===== src/rtl/raw_cap_pkg.sv =====
// Shared geometry and FSM encoding for the raw-sample capture buffer.
// The controller reading the RAM uses the same NUM_CH/SAMPLES/ADDR_W values.
package raw_cap_pkg;

    localparam int NUM_CH  = 8;
    localparam int SAMPLES = 2048;
    localparam int DATA_W  = 16;
    localparam int ADDR_W  = 14;
    localparam int CH_W    = $clog2(NUM_CH);
    localparam int IDX_W   = $clog2(SAMPLES);

    localparam logic [1:0] ST_IDLE     = 2'd0;
    localparam logic [1:0] ST_WAIT_SOF = 2'd1;
    localparam logic [1:0] ST_CAPTURE  = 2'd2;
    localparam logic [1:0] ST_DONE     = 2'd3;

    typedef enum logic [1:0] {
        IDLE     = ST_IDLE,
        WAIT_SOF = ST_WAIT_SOF,
        CAPTURE  = ST_CAPTURE,
        DONE     = ST_DONE
    } state_t;

endpackage


===== src/rtl/raw_cap_addr_gen.sv =====
// Channel/index counters for channel-major transposition.
// addr = {ch, idx} == ch*SAMPLES + idx; last flags the final slot of the block.
module raw_cap_addr_gen
    import raw_cap_pkg::*;
(
    input  logic              clk,
    input  logic              reset,
    input  logic              clear,
    input  logic              restart,
    input  logic              advance,
    output logic [CH_W-1:0]   ch,
    output logic [IDX_W-1:0]  idx,
    output logic [ADDR_W-1:0] addr,
    output logic              last
);

    localparam logic [CH_W-1:0]  CH_LAST  = CH_W'(NUM_CH - 1);
    localparam logic [IDX_W-1:0] IDX_LAST = IDX_W'(SAMPLES - 1);

    logic [CH_W-1:0]  ch_reg;
    logic [IDX_W-1:0] idx_reg;

    // clear -> slot 0; restart -> slot after a ch0/idx0 write; advance -> next slot
    always_ff @(posedge clk or negedge reset) begin
        if (!reset) begin
            ch_reg  <= '0;
            idx_reg <= '0;
        end else if (clear) begin
            ch_reg  <= '0;
            idx_reg <= '0;
        end else if (restart) begin
            ch_reg  <= CH_W'(1);
            idx_reg <= '0;
        end else if (advance) begin
            if (ch_reg == CH_LAST) begin
                ch_reg  <= '0;
                idx_reg <= idx_reg + IDX_W'(1);
            end else begin
                ch_reg  <= ch_reg + CH_W'(1);
            end
        end
    end

    assign ch   = ch_reg;
    assign idx  = idx_reg;
    assign addr = {ch_reg, idx_reg};
    assign last = (ch_reg == CH_LAST) && (idx_reg == IDX_LAST);

endmodule


===== src/rtl/raw_capture_writer.sv =====
// Write side of the raw-sample RAM: transposes an interleaved ch0..ch7 ADC
// stream into channel-major layout and flags a completed block.
// Optional feature: RAW_CAPTURE_DROP_CNT_EN adds a saturating drop counter.
module raw_capture_writer
    import raw_cap_pkg::*;
(
    input  logic              clk,
    input  logic              reset,
    input  logic              arm,
    input  logic              s_valid,
    input  logic              s_sof,
    input  logic [DATA_W-1:0] s_data,
    output logic              ram_wr_en,
    output logic [ADDR_W-1:0] ram_wr_addr,
    output logic [DATA_W-1:0] ram_wr_data,
    output logic              busy,
    output logic              capture_done,
    output logic              sync_err,
    input  logic              done_ack
`ifdef RAW_CAPTURE_DROP_CNT_EN
    ,
    output logic [15:0]       drop_cnt
`endif
);

    state_t state_reg, state_next;

    logic              cnt_clear, cnt_restart, cnt_advance;
    logic [CH_W-1:0]   ch;
    logic [IDX_W-1:0]  idx;
    logic [ADDR_W-1:0] slot_addr;
    logic              slot_last;

    logic              wr_next;
    logic [ADDR_W-1:0] wr_addr_next;
    logic              err_set, err_clear;

    logic              wr_en_reg;
    logic [ADDR_W-1:0] wr_addr_reg;
    logic [DATA_W-1:0] wr_data_reg;
    logic              sync_err_reg;

    raw_cap_addr_gen u_addr_gen (
        .clk     (clk),
        .reset   (reset),
        .clear   (cnt_clear),
        .restart (cnt_restart),
        .advance (cnt_advance),
        .ch      (ch),
        .idx     (idx),
        .addr    (slot_addr),
        .last    (slot_last)
    );

    // FSM state register
    always_ff @(posedge clk or negedge reset) begin
        if (!reset) state_reg <= IDLE;
        else        state_reg <= state_next;
    end

    // next state, framing check and write decision
    always_comb begin
        state_next   = state_reg;
        cnt_clear    = 1'b0;
        cnt_restart  = 1'b0;
        cnt_advance  = 1'b0;
        wr_next      = 1'b0;
        wr_addr_next = slot_addr;
        err_set      = 1'b0;
        err_clear    = 1'b0;
        case (state_reg)
            IDLE: begin
                if (arm) begin
                    state_next = WAIT_SOF;
                    err_clear  = 1'b1;
                    cnt_clear  = 1'b1;
                end
            end
            WAIT_SOF: begin
                if (s_valid && s_sof) begin
                    wr_next      = 1'b1;
                    wr_addr_next = '0;
                    cnt_restart  = 1'b1;
                    state_next   = CAPTURE;
                end
            end
            CAPTURE: begin
                if (s_valid) begin
                    if (s_sof && (ch != '0)) begin
                        // early SOF: this sample restarts the block at ch0/idx0
                        err_set      = 1'b1;
                        wr_next      = 1'b1;
                        wr_addr_next = '0;
                        cnt_restart  = 1'b1;
                    end else if (!s_sof && (ch == '0)) begin
                        // missing SOF: drop and resynchronise
                        err_set    = 1'b1;
                        cnt_clear  = 1'b1;
                        state_next = WAIT_SOF;
                    end else begin
                        wr_next     = 1'b1;
                        cnt_advance = 1'b1;
                        if (slot_last) state_next = DONE;
                    end
                end
            end
            DONE: begin
                if (done_ack) state_next = IDLE;
            end
            default: state_next = IDLE;
        endcase
    end

    // registered RAM write port
    always_ff @(posedge clk or negedge reset) begin
        if (!reset) begin
            wr_en_reg   <= 1'b0;
            wr_addr_reg <= '0;
            wr_data_reg <= '0;
        end else begin
            wr_en_reg <= wr_next;
            if (wr_next) begin
                wr_addr_reg <= wr_addr_next;
                wr_data_reg <= s_data;
            end
        end
    end

    // sticky framing error, cleared only by an accepted arm
    always_ff @(posedge clk or negedge reset) begin
        if (!reset)         sync_err_reg <= 1'b0;
        else if (err_clear) sync_err_reg <= 1'b0;
        else if (err_set)   sync_err_reg <= 1'b1;
    end

`ifdef RAW_CAPTURE_DROP_CNT_EN
    logic [15:0] drop_cnt_reg;
    logic        drop;

    assign drop = s_valid && (((state_reg == IDLE) && !arm) ||
                              ((state_reg == WAIT_SOF) && !s_sof) ||
                              (state_reg == DONE));

    // saturating count of samples discarded outside CAPTURE
    always_ff @(posedge clk or negedge reset) begin
        if (!reset)                                     drop_cnt_reg <= '0;
        else if (err_clear)                             drop_cnt_reg <= '0;
        else if (drop && (drop_cnt_reg != 16'hFFFF))    drop_cnt_reg <= drop_cnt_reg + 16'd1;
    end

    assign drop_cnt = drop_cnt_reg;
`endif

    assign ram_wr_en    = wr_en_reg;
    assign ram_wr_addr  = wr_addr_reg;
    assign ram_wr_data  = wr_data_reg;
    assign sync_err     = sync_err_reg;
    assign busy         = (state_reg == WAIT_SOF) || (state_reg == CAPTURE);
    assign capture_done = (state_reg == DONE);

endmodule


===== config.mk =====
export PLATFORM = asap7
export DESIGN_NAME = raw_capture_writer
export DESIGN_NICKNAME = d
export VERILOG_FILES = /design/src/rtl/raw_cap_pkg.sv /design/src/rtl/raw_cap_addr_gen.sv /design/src/rtl/raw_capture_writer.sv
export SDC_FILE = /design/constraint.sdc
export NUM_CORES = 1
export LEC_CHECK = 0
export BUFFER_PORTS_ARGS = -buffer_cell BUFx2_ASAP7_75t_R
export CAP_MARGIN = 20
export CORE_UTILIZATION = 45
export CORNER = TC
export CTS_CLUSTER_DIAMETER = 20
export DETAILED_ROUTE_END_ITERATION = 12
export PLACE_DENSITY = 0.69
export RECOVER_POWER = 25
export SYNTH_ARGS = -nofsm -noshare
export SYNTH_HDL_FRONTEND = slang
export SYNTH_SLANG_ARGS = --single-unit

===== constraint.sdc =====
# times in ps, capacitances in fF
create_clock -name clk -period 734 [get_ports clk]
set_input_delay 36.7 -clock clk [delete_from_list [all_inputs] [get_ports clk]]
set_output_delay 36.7 -clock clk [all_outputs]
set_load 1 [all_outputs]

==> key figures, run 1 <==
Finish
  • Antenna diodes: 0
  • Final non-filler cell total: 396
  • Max reg flops: 16
  • Share of cells above drive strength 1: 32.8%
  • Syn-to-layout area delta: 19.9%
  • Fill cells: about 450
  • Fin nets: 354

Worst setup path
  • Cells on worst reg2reg path: 6
  • Worst Path Required: 788 ps
  • Crit. End Element: register
  • Arr. time, crit path: 518 ps
  • Worst-path maximum fanout: 32
  • Critical path class: reg2reg
  • Startpoint class of the critical path: register

Pwr
  • Pwr/cell area: 5460 nW/µm²
  • Worst vdd ir: ~1500 µV
  • Psw: 0.0904 mW
  • Sequential power share: 41.5%
  • Switching power share of the total: 39.2%
  • Internal power: 0.140 mW
  • Clk network pwr share: 14.0%
  • Combinational Power Share: 44.6%
  • Leak pwr: just under 30 nW

Synthesis
  • Area leader, netlist: DFFASRHQNx1
  • Post-synth top cells: 48 x DFFASRHQNx1, 36 x INVx1, 23 x OAI21x1
  • Adder-Cell Fraction of Synth Area: 0%
  • Largest family of logic cells by synthesized area: simple AND/OR/NAND/NOR gates
  • Asr flop ratio synth: 100%
  • Cells after Synth: 236
  • Sequential share of the synthesized area: 51.7%
  • Ys Warns: 1
  • Most numerous cell in the Yosys netlist: DFFASRHQNx1
  • #FFs+latches synth: 48
  • Post-synthesis simple-gate area fraction: 19.9%
  • Compound-Gate Fraction of Synth Area: 15.6%
  • Predominant post-synthesis flop cell: DFFASRHQNx1
  • Xor and xnor area share after synthesis: 3.19%
  • Syn avg cell area: 0.149 µm²
  • Top cells by area, synth: DFFASRHQNx1 52%, OAI21x1 7.6%, OR3x1 5.5%, INVx1 4.5%, AND2x2 4.2%
  • Yosys cell types: 31
  • Post-synthesis cell area: 35.2 µm²
  • Yosys top cell area share: 51.7%

GRT
  • Largest net degree at the start of global routing: slightly below 50
  • Overall routing resource usage: 6.52%
  • Global-route wire length before repair: 1030 µm
  • Vias in the first global route: 2185
  • Overflow after GRT: 0

Die
  • Die Area: 118 µm²
  • Core ar.: ~76 µm²
  • I/O Pins: 56
  • Std-Cell Rows: 32
  • Die X: about 11 µm
  • Die height: 10.8 µm
  • Starting Density: between 40% and 50%

Clock tree
  • Post-CTS resize count: 0
  • CTS buffer count: 5
  • Worst skew pair latency: 55 ps
  • Clk slew on worst S/H paths: roughly 41 ps
  • CTS H-Tree Depth: 2
  • CTS Buffer Depth: 2
  • Clock sink count: 48
  • CTS root buf: BUFx2
  • CTS tree: built

Drt
  • Via density: 5.89
  • Drt first pass iters: 3
  • Iteration-0 DRC count of the detailed router: 96
  • Top routing layer used: M5
  • Remaining antenna violation count: 0
  • WL M3: 277 µm
  • Routed WL: 599 µm
  • Vias: ~2300
  • DR DRC count: 0
  • WL/cell: ~1.5 µm
  • Wire length on M2: 248 µm
  • Wire length on M4: 51 µm

Placed design
  • Placed Cells: about 390
  • Global placement routability congestion: approximately 0.49
  • I/O Buffers: 55
  • Dpl hpwl: 440 µm

Timing
  • Highest clock rate: ~2.2 GHz
  • Final Critical Period: about 460 ps
  • Tcrit/Tclk final: 63.3%
  • Clk_skew: 4.96 ps
  • Worst-Margin Slew: 214 ps
  • RSZ-0062 raised after global routing: false
  • Relative slew slack: between 30% and 40%
  • Final setup fails: 0
  • Min Hold Slack: 5.31 ps
  • Setup TNS: 0 ps
  • Hold Fails Final Rpt: 0
  • Pins Over Slew Limit: 0

Hold path
  • Min-Delay Path Class: in2reg
  • Hold depth: 3

Run status
  • Status: completed

Job
  • Max-cap violations: 0
-- metrics by stage --
step	util (%)	setup WS (ps)	cell area [µm²]	power, mW
finish	55.5	270	42.2	0.230
global route	55.5	251	42.2	0.241
CTS	55.4	273	42.1	0.233
detailed placement	54.7	279	41.6	0.201
global placement	54.7	284	41.6	0.200
floorplan	-	433	37.3	0.181
-- cell families after synthesis --
family	count (synthesis)
AO/OA/AOI/OAI	50
XOR/XNOR	7
buffers and inverters	53
flip-flops	48
other	1
AND/OR/NAND/NOR	77
-- power groups by stage --
stage | Clock (mW) | Combinational (mW) | Sequential [mW]
after floorplan | 0 | 0.0902 | 0.0906
after global placement | 0 | 0.102 | 0.0977
after detailed placement | 0 | 0.103 | 0.0980
after CTS | 0.0334 | 0.104 | 0.0956
after global routing | 0.0354 | 0.109 | 0.0969
final | 0.0322 | 0.103 | 0.0956
-- layout make-up --
type                            count  area (µm²)  area share [%]
Sequential cell                    48        18.2            43.1
Multi-Input combinational cell    134        13.6            32.3
Tap cell                           64        1.87            4.42
Inverter                           39        1.84            4.35
Clock inverter                      2       0.146           0.345
Clock buffer                        5       0.365           0.864
Tie cell                           48        2.10            4.97
Timing Repair Buffer               56        4.08            9.67
-- layer usage --
metal  vias to the layer above  track usage [%]
M1                         908                -
M2                        1262             15.6
M3                         135             12.2
M4                          29             2.07
M5                           0             2.15
M6                           0                0
M7                           -                0
-- worst max-delay path, cell delays in order, from the launching register on --
cell	delay (ps)
DFFASRHQNx1	96
AND3x2	50
AOI211x1	28
OAI21x1	97
INVx2	105
AND2x2	47
AO21x1	23
-- final timing paths --
path,startpoint,end,slack (ps)
setup / recovery,u_addr_gen.ch[1],ram_wr_data[5],270
hold / removal,done_ack,state_reg[1],5
setup reg to reg,u_addr_gen.ch[1],ram_wr_data[5],270
hold reg to reg,ram_wr_addr[5],ram_wr_addr[5],53
max in group asynchronous,reset,ram_wr_addr[3],672
min in group asynchronous,reset,ram_wr_addr[5],17
-- repair_timing --
item                                   4_1_cts  5_1_grt
hold buffers                                 0        1
setup buffers                                0        0
endpoints found under the hold margin        0        1
-- cells in the final DEF, fill, tap and decap left out --
cell type	count
AND2x2	17
OA21x2	4
OAI21x1	23
AOI21x1	2
OA22x2	1
INVx1	36
AO21x1	14
BUFx2	61
TIEHIx1	48
NOR2x1	2
AO22x1	1
INVx8	1
DFFASRHQNx1	48
OA211x2	1
AOI211x1	1
XOR2x2	5
OR3x1	22
OR2x2	8
OR5x1	3
NAND2x1	7
AND2x4	1
AO32x1	2
AO221x1	1
XNOR2x2	2
INVx2	2
INVx3	2
OR4x1	4
AND3x1	9
AND3x2	4
Note: power is estimated with default switching activity, not from simulation.
==> run 2: changes to the inputs <==
Settings changed: ABC_AREA set to 1, PLACE_DENSITY 0.69 to 0.71.
Clock period 734 ps to 370 ps, I/O delays scaled along.
==> run 2 against run 1 <==
Flip-flop and latch count unchanged. Clock-buffer cell count increased by 1. Critical path depth stayed put. Clock power grew 140%. Wire length grew 14%. Final cell count grew 21%. Combinational power grew to 3.1 times the previous value. Via count is 14% higher.
==> key figures, run 2 <==
Placed design
  • I/O Buffers: 55 (unchanged)
  • Dpl hpwl: 516 µm (+17%)
  • Global placement routability congestion: 0.518 (+5.6%)
  • Pre-CTS WS: 47.6 ps (-231 ps)

Finish
  • FF/Latch Area: 18.2 µm² (unchanged)
  • Syn-to-layout area delta: 24.2%
  • Commonest non-fill, non-tap cell in the layout: BUFx2
  • Fill cells: 472 (+5.1%)
  • Area of the multi-input gates: 16.4 µm² (+20%)
  • Most frequent cells in the layout: 94 x BUFx2, 56 x INVx1, 48 x DFFASRHQNx1, 48 x TIEHIx1, 35 x NOR2x1
  • Fin nets: 434 (+23%)
  • Share of cells above drive strength 1: 33.7% (+0.82 points)
  • Antenna diodes: 0 (unchanged)
  • Max reg flops: 16 (unchanged)

Pwr
  • Psw: 0.265 mW (+190%)
  • Leak pwr: 32.6 nW (+13%)
  • Switching power share of the total: 43.0% (+3.8 points)
  • Internal power: 0.352 mW (+150%)
  • Sequential power share: 35.9% (-5.6 points)
  • Pwr/cell area: 12600 nW/µm² (+130%)
  • Worst vdd ir: 3720 µV (+150%)
  • Clk network pwr share: 12.4% (-1.6 points)
  • Combinational Power Share: 51.7% (+7.1 points)

Timing
  • Pins Over Slew Limit: 0 (unchanged)
  • Tcrit/Tclk final: 89.3% (+26 points)
  • Clk_skew: 5.59 ps (+0.624 ps)
  • Hold Fails Final Rpt: 0 (unchanged)
  • Highest clock rate: 3.03 GHz (+41%)
  • Final Critical Period: 330 ps (-134 ps)
  • Relative slew slack: 36.0% (+3.0 points)
  • Final setup fails: 0 (unchanged)
  • Worst-Margin Slew: 205 ps (-9.46 ps)
  • Setup TNS: 0 ps (unchanged)
  • RSZ-0062 raised after global routing: false
  • Setup ws final: 39.6 ps (-230 ps)

Drt
  • Drt first pass iters: 3 (unchanged)
  • Remaining antenna violation count: 0 (unchanged)
  • Via density: 5.54 (-6.1%)
  • Routed WL: 683 µm (+14%)
  • WL M3: 319 µm (+15%)
  • Wire length on M2: 264 µm (+6.5%)
  • WL/cell: 1.42 µm (-6.1%)
  • DR DRC count: 0 (unchanged)
  • Top routing layer used: M5
  • Wire length on M4: 71 µm (+39%)
  • Vias: 2663 (+14%)
  • Iteration-0 DRC count of the detailed router: 75 (-22%)

Worst setup path
  • Crit. End Element: register
  • CP peak stage delay: 102 ps (-3 ps)
  • Slowest-stage cell, CP: DFFASRHQNx1
  • Arr. time, crit path: 372 ps (-147 ps)
  • Cell family with most CP delay: simple AND/OR/NAND/NOR gates
  • Worst-path maximum fanout: 13 (-59%)
  • Cells on worst reg2reg path: 6 (unchanged)
  • Cell repeated most along the worst path: AND2x2
  • Worst Path Required: 411 ps (-377 ps)
  • Reg2reg setup slack: 40 ps (-230 ps)
  • Critical path class: reg2reg
  • Critical path, cell by cell: NOR2x2 > OAI21x1 > NOR3x2 > NAND2x1 > AND2x2 > AND2x2
  • Startpoint class of the critical path: register
  • Worst r2r dst: u_addr_gen.idx[3]
  • Reg2Reg Launch Point: state_reg[1]
  • Worst Path Buf+Inv: 0 (-1)

Run status
  • Status: completed

Die
  • I/O Pins: 56 (unchanged)
  • Die height: 11.3 µm (+4.6%)
  • Die X: 11.3 µm (+4.6%)
  • Starting Density: 46.1% (-0.16 points)
  • Core ar.: 85.3 µm² (+12%)
  • Die Area: 129 µm² (+9.5%)
  • Std-Cell Rows: 34 (+6.3%)

Clock tree
  • CTS Buffer Depth: 2 (unchanged)
  • CTS buffer count: 5 (unchanged)
  • CTS H-Tree Depth: 2 (unchanged)
  • Worst skew pair latency: 57 ps (about the same)
  • Clock sink count: 48 (unchanged)
  • Post-CTS Setup Bufs: 0 (unchanged)
  • Hold buffers post-CTS: 34 (+34)
  • CTS tree: built
  • CTS root buf: BUFx2
  • Post-CTS resize count: 0 (unchanged)
  • Clk slew on worst S/H paths: 46 ps (+5 ps)

GRT
  • Largest net degree at the start of global routing: 49 (unchanged)
  • Overall routing resource usage: 6.84% (+0.32 points)
  • Overflow after GRT: 0 (unchanged)
  • Global-route wire length before repair: 1160 µm (+13%)
  • Vias in the first global route: 2607 (+19%)

Synthesis
  • #FFs+latches synth: 48 (unchanged)
  • Predominant post-synthesis flop cell: DFFASRHQNx1
  • Cells after Synth: 279 (+18%)
  • Most numerous cell in the Yosys netlist: INVx1
  • Area leader, netlist: DFFASRHQNx1
  • Ys Warns: 1 (unchanged)
  • Post-synth top cells: 56 x INVx1, 48 x DFFASRHQNx1, 35 x NOR2x1
  • Post-synthesis cell area: 39.3 µm² (+12%)
  • Top cells by area, synth: DFFASRHQNx1 46%, NOR2x1 7.8%, INVx1 6.2%, AO21x1 4.9%, NAND2x1 4.0%
  • Asr flop ratio synth: 100% (unchanged)
  • Yosys top cell area share: 46.3% (-5.4 points)
  • Yosys cell types: 31 (unchanged)
  • Syn avg cell area: 0.141 µm² (-5.5%)
  • Sequential share of the synthesized area: 46.3% (-5.4 points)

Job
  • Max-cap violations: 0 (unchanged)

Hold path
  • WHS Endpoint: ram_wr_data[5]
  • Hold_sp: s_data[5]
  • Min-Delay Path Class: in2reg
  • Hold depth: 4 (+1)
run 2: cells by family after synthesis:
logic type / count (synthesis) / synth area share (%)
other: 1 / 0.111
XOR/XNOR: 3 / 1.22
buffers and inverters: 71 / 11.9
AND/OR/NAND/NOR: 94 / 24.0
flip-flops: 48 / 46.3
AO/OA/AOI/OAI: 62 / 16.5
run 2: worst max-delay path by stage:
| stage | startpoint | to | slack, ps | cells past startpoint |
|---|---|---|---|---|
| floorplan | state_reg[0] | u_addr_gen.idx[10] | 104 | 8 |
| global placement | state_reg[1] | u_addr_gen.idx[8] | 53 | 7 |
| detailed placement | state_reg[1] | u_addr_gen.idx[8] | 48 | 7 |
| CTS | state_reg[1] | u_addr_gen.idx[8] | 41 | 7 |
| global route | state_reg[1] | u_addr_gen.idx[8] | 27 | 7 |
| finish | state_reg[1] | u_addr_gen.idx[3] | 40 | 6 |
run 2: layer usage:
layer | vias up | global-route usage (%)
M7 | - | 0
M6 | 0 | 0
M5 | 0 | 1.90
M4 | 30 | 2.18
M3 | 135 | 13.7
M2 | 1425 | 15.7
M1 | 1073 | -
run 2: cell type report:
type                    instances  area share, %
clock buffers                   6           1.10
clock inverters                 2          0.358
inverters                      59           5.58
multi-input cells             159           33.6
flip-flops and latches         48           37.3
well taps                      68           4.06
tie cells                      48           4.30
repair buffers                 91           13.8
run 2: worst reg2reg max path: cells and delay by family (launching register included):
kind,cells,stage delay [ps]
AOI/OAI and AO/OA,1,33
DFF,1,102
and+or+nand+nor,5,179
run 2: through the flow:
step	hold WS, ps	util (%)	instances	total power [mW]	area [µm²]
after floorplan	-2.66	-	326	0.504	41.4
after global placement	43.8	53.5	439	0.537	45.7
after detailed placement	44.1	53.5	439	0.541	45.7
after CTS	5.36	57.3	481	0.621	48.8
after global routing	4.93	57.3	481	0.645	48.8
final	5.66	57.3	481	0.617	48.8
run 2: power by group through the flow:
stage               registers [mW]  clock network, mW  logic, mW
detailed placement           0.227                  0      0.314
floorplan                    0.211                  0      0.294
CTS                          0.222             0.0779      0.321
global route                 0.225             0.0810      0.339
finish                       0.221             0.0766      0.319
global placement             0.226                  0      0.311
==> run 3: changes to the inputs <==
Settings changed: PLACE_DENSITY 0.71 to 0.68.
Clock period 370 ps to 355 ps, I/O delays scaled along.
==> run 3 against run 2 <==
Highest routed layer unchanged. Final cell count up 0.62%. Critical path depth up 1. Combinational power up 6.6%. Global-route usage up 0.13 points. Setup slack is essentially flat.
==> key figures, run 3 (synthesis results as in run 2) <==
GRT
  • GR M2 Demand/Resource: 15.6% (-0.084 points)
  • Overflow after GRT: 0 (unchanged)
  • Overall routing resource usage: 6.97% (+0.13 points)
  • Largest net degree at the start of global routing: 49 (unchanged)
  • Vias in the first global route: 2600 (-0.27%)
  • Grt M3 use: 14.3% (+0.57 points)
  • Global-route wire length before repair: 1160 µm (about the same)
  • GR Layer Usage M4: 2.02% (-0.16 points)
  • Global route hottest layer: M2

Pwr
  • Leak pwr: 33.0 nW (+1.1%)
  • Sequential power share: 35.5% (-0.4 points)
  • Total Power: 0.644 mW (+4.4%)
  • Clk network pwr share: 11.7% (-0.7 points)
  • Worst vdd ir: 4070 µV (+9.2%)
  • Switching power share of the total: 43.5% (+0.54 points)
  • Combinational Power Share: 52.8% (+1.1 points)
  • Internal power: 0.364 mW (+3.4%)
  • Psw: 0.280 mW (+5.7%)
  • Pwr/cell area: 13100 nW/µm² (+3.9%)

Clock tree
  • Clk slew on worst S/H paths: 47 ps (about the same)
  • Clock sink count: 48 (unchanged)
  • CTS buffer count: 5 (unchanged)
  • Post-CTS resize count: 0 (unchanged)
  • CTS Buffer Depth: 2 (unchanged)
  • CTS tree: built
  • CTS root buf: BUFx2
  • Worst skew pair latency: 59 ps (+3 ps)
  • CTS H-Tree Depth: 2 (unchanged)

Drt
  • DR DRC count: 0 (unchanged)
  • WL M3: 332 µm (+4.1%)
  • Drt first pass iters: 2 (-1)
  • Wire length on M4: 62 µm (-13%)
  • Remaining antenna violation count: 0 (unchanged)
  • WL/cell: 1.42 µm (-0.18%)
  • Routed WL: 686 µm (+0.44%)
  • Wire length on M2: 266 µm (+0.76%)
  • Vias: 2675 (+0.45%)
  • Via density: 5.53 (-0.17%)
  • Iteration-0 DRC count of the detailed router: 76 (+1.3%)

Job
  • Max-cap violations: 0 (unchanged)

Timing
  • Final setup fails: 0 (unchanged)
  • Tcrit/Tclk final: 88.9% (-0.44 points)
  • Hold Fails Final Rpt: 0 (unchanged)
  • RSZ-0062 raised after global routing: false
  • Final Critical Period: 315 ps (-15.0 ps)
  • Clk_skew: 6.80 ps (+1.22 ps)
  • Relative slew slack: 34.1% (-1.9 points)
  • Pins Over Slew Limit: 0 (unchanged)
  • Setup TNS: 0 ps (unchanged)
  • Worst-Margin Slew: 211 ps (+6.06 ps)
  • Highest clock rate: 3.17 GHz (+4.7%)

Worst setup path
  • Arr. time, crit path: 359 ps (-13 ps)
  • Worst-path maximum fanout: 13 (unchanged)
  • Startpoint class of the critical path: register
  • Crit. End Element: register
  • Cell family with most CP delay: simple AND/OR/NAND/NOR gates
  • Critical path class: reg2reg
  • Slowest-stage cell, CP: DFFASRHQNx1
  • Reg2reg setup slack: 40 ps (about the same)
  • Worst Path Buf+Inv: 1 (+1)
  • Cell repeated most along the worst path: NOR2x1
  • Worst Path Required: 398 ps (-13 ps)
  • Cells on worst reg2reg path: 7 (+1)
  • Worst r2r dst: u_addr_gen.idx[8]
  • Critical path, cell by cell: NAND3x1 > OAI21x1 > NOR3x2 > INVx3 > NAND2x2 > NOR2x1 > NOR2x1
  • Reg2Reg Launch Point: u_addr_gen.ch[1]
  • CP peak stage delay: 96 ps (-7 ps)

Hold path
  • Hold depth: 4 (unchanged)
  • Min-Delay Path Class: in2reg
  • WHS Endpoint: u_addr_gen.ch[1]
  • Hold_sp: s_valid

Die
  • Starting Density: 46.1% (unchanged)
  • Core ar.: 85.3 µm² (unchanged)
  • Die Area: 129 µm² (unchanged)
  • I/O Pins: 56 (unchanged)
  • Die X: 11.3 µm (unchanged)
  • Std-Cell Rows: 34 (unchanged)
  • Die height: 11.3 µm (unchanged)

Finish
  • Fin nets: 437 (+0.69%)
  • Max reg flops: 16 (unchanged)
  • Fill cells: 484 (+2.5%)
  • Area of the multi-input gates: 16.4 µm² (unchanged)
  • FF/Latch Area: 18.2 µm² (unchanged)
  • Share of cells above drive strength 1: 34.1% (+0.48 points)
  • Antenna diodes: 0 (unchanged)
  • Commonest non-fill, non-tap cell in the layout: BUFx2
  • Syn-to-layout area delta: 24.8%
  • Most frequent cells in the layout: 95 x BUFx2, 56 x INVx1, 48 x DFFASRHQNx1, 48 x TIEHIx1, 35 x NOR2x1

Placed design
  • Global placement routability congestion: 0.515 (-0.64%)
  • I/O Buffers: 55 (unchanged)
  • Dpl hpwl: 509 µm (-1.2%)

Run status
  • Status: completed
==> run 3: changes by cell type in the layout (fill, tap and decap cells not counted) <==
cell,delta
BUFx2,+1
BUFx3,+1
BUFx6f,+1
BUFx8,-1
INVx3,+1
INVx4,-1
INVx6,+1
==> run 3: worst max-delay path by stage <==
stage	start	to	slack (ps)	cells past startpoint
floorplan	state_reg[0]	u_addr_gen.idx[10]	89	8
global placement	u_addr_gen.ch[1]	u_addr_gen.idx[8]	48	7
detailed placement	u_addr_gen.ch[1]	u_addr_gen.idx[8]	46	7
CTS	u_addr_gen.ch[1]	u_addr_gen.idx[8]	38	7
global route	u_addr_gen.ch[1]	u_addr_gen.idx[8]	26	7
finish	u_addr_gen.ch[1]	u_addr_gen.idx[8]	40	7
==> run 3: area by class of cell <==
type	count	share of cell area [%]
well taps	68	4.04
clock buffers	5	0.743
inverters	59	5.56
repair buffers	94	14.3
flip-flops and latches	48	37.1
tie cells	48	4.28
multi-input cells	159	33.4
clock inverters	3	0.564
==> run 3: per-stage QoR <==
stage	util [%]	area [µm²]	hold slack [ps]	setup WS [ps]	instances
finish	57.6	49.1	4.26	39.5	484
global route	57.6	49.1	2.00	25.7	484
CTS	57.5	49.0	2.33	38.5	483
detailed placement	53.8	45.9	42.7	46.1	441
global placement	53.8	45.9	42.5	47.8	441
floorplan	-	41.4	-3.41	89.1	326
==> run 3: worst register-to-register path, stage delays in order, from the launching register on <==
cell and delay, ps:
DFFASRHQNx1 96, NAND3x1 37, OAI21x1 34, NOR3x2 49, INVx3 26, NAND2x2 28, NOR2x1 18, NOR2x1 12
==> run 3: routing by layer <==
metal  part of all wire (%)  vias to the layer above
M2                       39                     1441
M3                       48                      121
M4                      9.0                       34
M1                        -                     1079
M7                        0                        -
M6                        0                        0
M5                      3.6                        0
==> run 3: timing repair <==
action,4_1_cts,5_1_grt
setup buffers,0,0
hold endpoints to repair,43,1
hold buffers,34,1
==> run 3: power by group through the flow <==
| stage | registers, mW | logic (mW) | clock network, mW |
|---|---|---|---|
| 2_1_floorplan | 0.219 | 0.306 | 0 |
| 3_3_place_gp | 0.233 | 0.332 | 0 |
| 3_5_place_dp | 0.234 | 0.336 | 0 |
| 4_1_cts | 0.229 | 0.343 | 0.0768 |
| 5_1_grt | 0.232 | 0.360 | 0.0810 |
| 6_report | 0.229 | 0.340 | 0.0756 |
